`src/rtl/fetch_ctrl.sv`:
```
// fetch_ctrl: instruction fetch sequencer.
// Owns the program counter, keeps at most one word request in flight to
// instruction memory, and hands each fetched word plus its PC to decode.
// Execute can redirect the PC at any time; responses that belong to a
// superseded request are dropped. A misaligned redirect target parks the
// sequencer in FAULT until reset.
module fetch_ctrl #(
  parameter logic [31:0] RESET_PC = 32'h0000_0000
) (
  input  logic        clk,
  input  logic        reset,
  output logic        imem_req,
  output logic [31:0] imem_addr,
  input  logic        imem_ready,
  input  logic        imem_rvalid,
  input  logic [31:0] imem_rdata,
  input  logic        redirect_valid,
  input  logic [31:0] redirect_pc,
  output logic        out_valid,
  input  logic        out_ready,
  output logic [31:0] out_instr,
  output logic [31:0] out_pc,
  output logic        fault
);

  typedef enum logic [2:0] {
    ST_IDLE  = 3'd0,
    ST_REQ   = 3'd1,
    ST_WAIT  = 3'd2,
    ST_HOLD  = 3'd3,
    ST_FAULT = 3'd4
  } state_e;

  // Word alignment test on the two low address bits.
  function automatic logic is_word_aligned(input logic [1:0] low_bits);
    return (low_bits == 2'b00);
  endfunction

  state_e      state_q, state_d;
  logic [31:0] pc_q, pc_d;
  logic        drop_q, drop_d;
  logic [31:0] instr_q, instr_d;
  logic [31:0] opc_q, opc_d;

  logic        redir_ok_s;
  logic        redir_bad_s;
  logic        capture_s;

  // Classify the redirect pulse once so the FSM can give it top priority.
  always_comb begin
    redir_ok_s  = 1'b0;
    redir_bad_s = 1'b0;
    if (redirect_valid) begin
      if (is_word_aligned(redirect_pc[1:0])) begin
        redir_ok_s = 1'b1;
      end else begin
        redir_bad_s = 1'b1;
      end
    end else begin
      redir_ok_s  = 1'b0;
      redir_bad_s = 1'b0;
    end
  end

  // Next-state, PC and drop-flag logic; redirects win over every other event.
  always_comb begin
    state_d = state_q;
    pc_d    = pc_q;
    drop_d  = drop_q;
    if (redir_bad_s && (state_q != ST_FAULT)) begin
      // PC is deliberately left untouched so the faulting context is visible.
      state_d = ST_FAULT;
    end else begin
      case (state_q)
        ST_IDLE: begin
          state_d = ST_REQ;
          if (redir_ok_s) begin
            pc_d = redirect_pc;
          end else begin
            pc_d = pc_q;
          end
        end

        ST_REQ: begin
          if (redir_ok_s) begin
            pc_d = redirect_pc;
            if (imem_ready) begin
              // The old-address request was accepted anyway: its data must
              // be thrown away when it comes back.
              drop_d  = 1'b1;
              state_d = ST_WAIT;
            end else begin
              state_d = ST_REQ;
            end
          end else if (imem_ready) begin
            state_d = ST_WAIT;
          end else begin
            state_d = ST_REQ;
          end
        end

        ST_WAIT: begin
          if (redir_ok_s) begin
            pc_d = redirect_pc;
            if (imem_rvalid) begin
              // The pending response is consumed (and discarded) right now,
              // so nothing is left in flight to drop later.
              drop_d  = 1'b0;
              state_d = ST_REQ;
            end else begin
              drop_d  = 1'b1;
              state_d = ST_WAIT;
            end
          end else if (imem_rvalid) begin
            drop_d = 1'b0;
            if (drop_q) begin
              state_d = ST_REQ;
            end else begin
              state_d = ST_HOLD;
            end
          end else begin
            state_d = ST_WAIT;
          end
        end

        ST_HOLD: begin
          if (redir_ok_s) begin
            pc_d    = redirect_pc;
            state_d = ST_REQ;
          end else if (out_ready) begin
            // Natural 32-bit wrap: 32'hFFFF_FFFC advances to 32'h0000_0000.
            pc_d    = pc_q + 32'd4;
            state_d = ST_REQ;
          end else begin
            state_d = ST_HOLD;
          end
        end

        ST_FAULT: begin
          state_d = ST_FAULT;
        end

        default: begin
          // Unreachable encoding: restart the fetch stream cleanly.
          state_d = ST_IDLE;
          drop_d  = 1'b0;
        end
      endcase
    end
  end

  // Decide when a response is captured for decode (own, in-order data only).
  always_comb begin
    capture_s = 1'b0;
    if ((state_q == ST_WAIT) && imem_rvalid && !drop_q && !redirect_valid) begin
      capture_s = 1'b1;
    end else begin
      capture_s = 1'b0;
    end
  end

  // Output holding registers: only load on capture so they stay stable in HOLD.
  always_comb begin
    instr_d = instr_q;
    opc_d   = opc_q;
    if (capture_s) begin
      instr_d = imem_rdata;
      opc_d   = pc_q;
    end else begin
      instr_d = instr_q;
      opc_d   = opc_q;
    end
  end

  // State and datapath registers with asynchronous active-low reset.
  always_ff @(posedge clk or negedge reset) begin
    if (!reset) begin
      state_q <= ST_IDLE;
      pc_q    <= RESET_PC;
      drop_q  <= 1'b0;
      instr_q <= 32'h0000_0000;
      opc_q   <= RESET_PC;
    end else begin
      state_q <= state_d;
      pc_q    <= pc_d;
      drop_q  <= drop_d;
      instr_q <= instr_d;
      opc_q   <= opc_d;
    end
  end

  // Outputs decode straight from state; out_valid is masked during a redirect
  // so decode can never accept a wrong-path instruction in that cycle.
  assign imem_req  = (state_q == ST_REQ);
  assign imem_addr = pc_q;
  assign out_valid = (state_q == ST_HOLD) && !redirect_valid;
  assign out_instr = instr_q;
  assign out_pc    = opc_q;
  assign fault     = (state_q == ST_FAULT);

endmodule

```
`config.mk`:
```
export PLATFORM = ihp-sg13g2
export DESIGN_NAME = fetch_ctrl
export DESIGN_NICKNAME = d
export VERILOG_FILES = /design/src/rtl/fetch_ctrl.sv
export SDC_FILE = /design/constraint.sdc
export NUM_CORES = 1
export LEC_CHECK = 0
export BUFFER_PORTS_ARGS = -buffer_cell sg13g2_buf_2
export CAP_MARGIN = 0
export CORE_ASPECT_RATIO = 0.6
export CORE_MARGIN = 24
export CORE_UTILIZATION = 25
export CTS_CLUSTER_DIAMETER = 40
export DETAILED_ROUTE_END_ITERATION = 16
export PLACE_DENSITY = 0.47
export SYNTH_ARGS = -nofsm -noshare
export SYNTH_HDL_FRONTEND = slang
export SYNTH_SLANG_ARGS = --single-unit
```
`constraint.sdc`:
```
create_clock -name clk -period 1.5 [get_ports clk]
set_input_delay 0.075 -clock clk [delete_from_list [all_inputs] [get_ports clk]]
set_output_delay 0.075 -clock clk [all_outputs]
set_load 0.01 [all_outputs]
```
==> results of run 1 <==
==> metrics by stage <==
stage / util (%) / setup WS (ns) / instances / cell area (um^2)
floorplan: - / 0.201 / 441 / 8680
global placement: 31.3 / 0.158 / 651 / 10500
detailed placement: 31.3 / 0.108 / 651 / 10500
CTS: 35.5 / 0.0990 / 717 / 11900
global route: 35.5 / -0.0400 / 717 / 11900
finish: 35.5 / 0.129 / 717 / 11900
==> kinds of logic (layout without fill, tap and decap cells) <==
kind of cell / Yosys count / in the layout
mux: 64 / 64
buf+inv: 53 / 329
compound gates: 84 / 84
simple gates: 140 / 140
flops: 100 / 100
==> worst max-delay path, stage by stage (launching register included) <==
cell and delay, ns:
dfrbpq_1 0.22, nand4_1 0.20, buf_1 0.14, or2_1 0.18
nor3_1 0.21, a21oi_1 0.11, nor4_1 0.16
==> layout make-up <==
class,instances,area share [%]
repair buffers,283,23.6
clock inverters,12,0.547
flip-flops and latches,100,41.0
clock buffers,17,6.27
inverters,17,0.774
multi-input cells,288,27.8
==> report_power, final <==
part           switching, W  internal (W)
Sequential         0.000206       0.00405
Clock              0.000855       0.00162
Combinational      0.000828      0.000606
==> Yosys cell counts (all sizes together) <==
cell,n,share of area (%)
o21ai,33,3.4
dfrbpq,100,56
and4,4,0.67
a22oi,11,1.4
nor3,13,1.4
a221oi,7,1.2
nor2,29,2.4
and3,5,0.73
nand2,18,1.5
nor2b,3,0.31
nand3,18,1.9
buf,36,4.3
inv,17,1.1
nand3b,1,0.15
or2,5,0.52
nand2b,12,1.3
and2,6,0.63
nor4,11,1.6
a21o,7,1.0
a21oi,26,2.7
nand4,13,1.6
mux2,64,13
or4,2,0.33
==> sequential cells by signal, indices dropped and copies added, names as in the netlist <==
| signal | cells |
|---|---|
| drop_q | 1 |
| imem_addr | 32 |
| out_instr | 32 |
| out_pc | 32 |
| state_q | 3 |
==> timing repair <==
action / CTS / global route
endpoints found under the setup margin: 0 / 6
setup buffers: 0 / 0
hold buffers: 37 / 0
resized for setup: 0 / 1
hold endpoints to repair: 37 / 0
==> how the worst max path moves through the flow <==
| stage | from | to | slack [ns] | depth (start not counted) |
|---|---|---|---|---|
| global route | imem_addr[3] | imem_addr[24] | -0.04 | 6 |
| floorplan | imem_addr[2] | imem_addr[27] | 0.20 | 8 |
| finish | imem_addr[10] | imem_addr[24] | 0.13 | 6 |
| detailed placement | imem_addr[21] | imem_addr[27] | 0.11 | 5 |
| CTS | imem_addr[21] | imem_addr[27] | 0.1 | 5 |
| global placement | imem_addr[11] | imem_addr[20] | 0.16 | 6 |
==> layout by cell type (no fill, tap or decap), types with 3 or more instances in the layout <==
master,netlist,routed
buf_2,12,174
dfrbpq_1,100,100
mux2_1,64,64
buf_1,15,63
dlygate4sd3_1,0,37
o21ai_1,33,33
inv_1,17,29
nor2_1,29,29
a21oi_1,26,26
nand3_1,18,18
nand2_1,18,18
buf_16,0,16
nor3_1,13,13
nand4_1,13,13
nand2b_1,11,11
a22oi_1,11,11
nor4_1,9,9
a21o_1,7,7
a221oi_1,7,7
buf_8,3,7
and2_1,6,6
or2_1,5,5
and3_1,5,5
and4_1,4,4
nor2b_1,3,3
buf_4,6,3
==> layer usage <==
metal | vias up | share of wire (%) | GRT usage (%)
Metal5 | - | 0 | 0
Metal4 | 0 | 1.3 | 0.0237
Metal3 | 57 | 52 | 11.0
Metal2 | 1962 | 46 | 12.3
Metal1 | 2193 | - | -
==> metrics.txt, run 1 <==
outcome complete, but fails checks; failing checks max-fanout violations; depth of the worst hold-timing path 3; MaxCap Viol Count 0; Tot GR Track Use 5.83%; Pwr Density 684 nW/um^2; Max Fclk 730 MHz; Fill cells 2147; H-tree depth 4; CTS tree done; r2r worst-path depth 6; slew of the pin with the lowest slew margin 0.307 ns; GRT Residual Overflow 0; worst IR drop on VDD 0.00867 V; Critical R2R Launch imem_addr[10]; core area 33600 um^2; Clk Latency, worst-skew pair 0.30 ns; fin. max-slew vios 0; Placer Congestion 0.597; clock skew 0.00476 ns; Worst Hold Path EP imem_addr[4]; CTS Buffer Depth 2; Port Buffers 168; initial antenna violation count 0; RSZ-0062 raised after global routing true; Leakage 1440 nW; Final ANT Viol Nets 0; share of layout cells above drive strength 1 28.3%; first-pass GRT wire length 35700 um; CTS Root Buffer Type buf_8; ant diodes 0; min-delay src redirect_pc[4]; Setup CP Type register to register; Cell variety after synth 28; die area 55500 um^2; Total Power 0.00817 W; synth warn 1; synthesized area 8680 um^2; Seq/Total Area, Yosys 56.4%; Mean Syn Cell Area 19.7 um^2; flop-to-flop setup slack 0.13 ns; Multi-input gate area 3320 um^2; clk slew on worst S/H paths 0.03 ns; n_taps 0; area grow syn2layout 37.6%; Worst R2R End imem_addr[24]; Metal4 wire len 332 um; Setup crit end kind register; vias post-DR 4212; FF+latch area 4900 um^2; DP HPWL 20000 um; WP data required 1.64 ns; pin count of the biggest net entering global routing 17; Via density 5.87; mux cell area share after synthesis 13.4%; final net count 777; hold slack final 0.0189 ns; routed wire length 24900 um; largest family of logic cells by synthesized area simple AND/OR/NAND/NOR gates; fin crit share 91.4%; Setup TNS 0 ns; Critical Path AT 1.51 ns; routed wl Metal3 13100 um; Pre-Repair DR Iteration Count 4; worst-path fanout max 7; post-synthesis compound-gate area fraction 9.73%; Initial Utilization 25.8%; max-fanout violation count 1; DRC violations left 0; post-synthesis simple-gate area fraction 15.1%; post-synthesis xor/xnor area fraction 0%; DR iter-0 viols 136; vias in the first global route 4552; wire length on Metal2 11500 um; post-synthesis cell count 441; CTS sink cnt 100; # setup viols final 0; Max-slew headroom 87.8%; Synth Register Bits 100; Worst setup SP type register; worst hold path type primary input to register; CTS Buf Count 17; I/O pin count 169; FP Rows 37; Die Ht 192 um; Final Hold Fails 0; min cycle time layout 1.37 ns; syn_nets 511; Routed wire per std cell 34.8 um; Die W 289 um
No activity file was read; power rests on OpenSTA's default activity.
==> inputs of run 2 (changes only) <==
--- a/config.mk
+++ b/config.mk
@@ -12,7 +12,7 @@
 export CORE_UTILIZATION = 25
 export CTS_CLUSTER_DIAMETER = 40
 export DETAILED_ROUTE_END_ITERATION = 16
-export PLACE_DENSITY = 0.47
+export PLACE_DENSITY = 0.46
 export SYNTH_ARGS = -nofsm -noshare
 export SYNTH_HDL_FRONTEND = slang
 export SYNTH_SLANG_ARGS = --single-unit
==> run 2 against run 1 <==
Against the previous run: the flow still finishes with violations (max-fanout violations); critical path depth unchanged; non-clock buffer count increased by 2; sequential power about the same; cell area increased by 0.41%; clock-buffer cell count unchanged; flip-flop and latch count unchanged; highest routed layer is now Metal5; hold slack improved by 0.0020 ns; fmax increased by 1.4%; die area unchanged.
==> metrics.txt, run 2 (synthesis results as in run 1) <==
max-fanout violation count 1; most frequent cells in the layout buf_2, dfrbpq_1, mux2_1; Port Buffers 168; Sw Ratio 22.9%; Internal 0.00629 W; first-pass GRT wire length 35600 um; final core occ 35.7%; MaxCap Viol Count 0; sequential group share of total power 52.3%; crit-path most repeated cell nand4_1; Setup crit end kind register; Setup WS post-layout 0.148 ns; Buffers & Inverters on Critical Path 1; FP Rows 37; DR iter-0 viols 125; CTS sink cnt 100; Total Power 0.00816 W; GRT Residual Overflow 0; DRC violations left 0; fin. max-slew vios 0; pin count of the biggest net entering global routing 17; Clk Latency, worst-skew pair 0.30 ns; Worst setup SP type register; Crit path max-delay family simple AND/OR/NAND/NOR gates; I/O pin count 169; Initial Utilization 25.8%; worst-path fanout max 4; Routed wire per std cell 34.0 um; n_taps 0; Comb pwr share 17.6%; P_sw 0.00187 W; hold slack final 0.0209 ns; DP HPWL 19800 um; vias in the first global route 4702; slew of the pin with the lowest slew margin 0.247 ns; ant diodes 0; Place WS 0.0559 ns; initial antenna violation count 0; Via density 5.81; Die W 289 um; Setup TNS 0 ns; die area 55500 um^2; clk slew on worst S/H paths 0.03 ns; CP cell instances nand4_1 > nor4_2 > buf_1 > nand3_1 > or4_1 > nand4_1; slowest stage delay, CP 0.24 ns; CTS Buf Count 17; Max Fclk 740 MHz; worst hold path type primary input to register; fin crit share 90.1%; core area 33600 um^2; Die Ht 192 um; WP data required 1.67 ns; # setup viols final 0; worst IR drop on VDD 0.00800 V; H-tree depth 4; failing checks max-fanout violations; CTS Root Buffer Type buf_8; RSZ-0062 raised after global routing true; routed wire length 24400 um; outcome complete, but fails checks; Pwr Density 680 nW/um^2; Max-slew headroom 90.1%; Critical Path AT 1.52 ns; Setup CP Type register to register; Leakage 1440 nW; Final ANT Viol Nets 0; min cycle time layout 1.35 ns; CTS Buffer Depth 2; Tot GR Track Use 5.74%; area grow syn2layout 38.2%; Final Hold Fails 0; vias post-DR 4177; Pre-Repair DR Iteration Count 4; Placer Congestion 0.589; final net count 779; clock share of power 30.1%; clock skew 0.00517 ns; Crit-path slowest cell nor4_2; commonest non-fill, non-tap cell in the layout buf_2; share of layout cells above drive strength 1 29.1%; CTS tree done
## run 2: cell count changes in the layout (fill, tap and decap cells not counted)
| cell | delta |
|---|---|
| nor4_1 | -1 |
| buf_8 | +2 |
| nor4_2 | +1 |
| dlygate4sd3_1 | -1 |
| buf_2 | +3 |
| buf_1 | -1 |
| dfrbpq_2 | +1 |
| dfrbpq_1 | -1 |
| buf_4 | -1 |
## run 2: power by group through the flow
stage / Clock (W) / Combinational (W) / Sequential [W]
2_1_floorplan: 0 / 0.000651 / 0.00432
3_3_place_gp: 0 / 0.00139 / 0.00429
3_5_place_dp: 0 / 0.00140 / 0.00430
4_1_cts: 0.00253 / 0.00146 / 0.00426
5_1_grt: 0.00263 / 0.00161 / 0.00430
6_report: 0.00246 / 0.00144 / 0.00426
## run 2: worst register-to-register path, stage by stage (launching register included)
cell and delay, ns:
dfrbpq_1 0.22, nand4_1 0.23, nor4_2 0.24, buf_1 0.14, nand3_1 0.16, or4_1 0.19, nand4_1 0.05
## run 2: final timing paths
path | depth (start not counted) | startpoint | endpoint | slack (ns)
hold / removal | 3 | redirect_pc[8] | imem_addr[8] | 0.02
min in group asynchronous | 1 | reset | out_instr[29] | 0.05
setup reg to reg | 6 | imem_addr[22] | imem_addr[28] | 0.15
setup / recovery | 6 | imem_addr[22] | imem_addr[28] | 0.15
hold reg to reg | 1 | imem_addr[0] | imem_addr[0] | 0.30
max in group asynchronous | 3 | reset | imem_addr[8] | 0.92
## run 2: cell type report
type	count	area (um^2)
flip-flops and latches	100	4900
clock buffers	17	749
multi-input cells	288	3330
clock inverters	12	65.3
fillers	2135	21600
inverters	17	92.5
repair buffers	285	2860
## run 2: per-stage QoR
step,cell area [um^2],cells
after floorplan,8680,441
after global placement,10600,652
after detailed placement,10600,652
after CTS,12000,717
after global routing,12000,719
final,12000,719
## run 2: repair_timing
item                                    4_1_cts  5_1_grt
hold endpoints to repair                     36        0
setup buffers                                 0        2
gates resized for setup                       0        2
endpoints found under the setup margin        0        7
hold buffers                                 36        0
## run 2: metal layers
layer | GRT usage, % | vias up | routed length (um)
Metal5 | 0 | - | 12
Metal4 | 0.00789 | 2 | 122
Metal3 | 10.8 | 28 | 12500
Metal2 | 12.2 | 1939 | 11700
Metal1 | - | 2208 | -
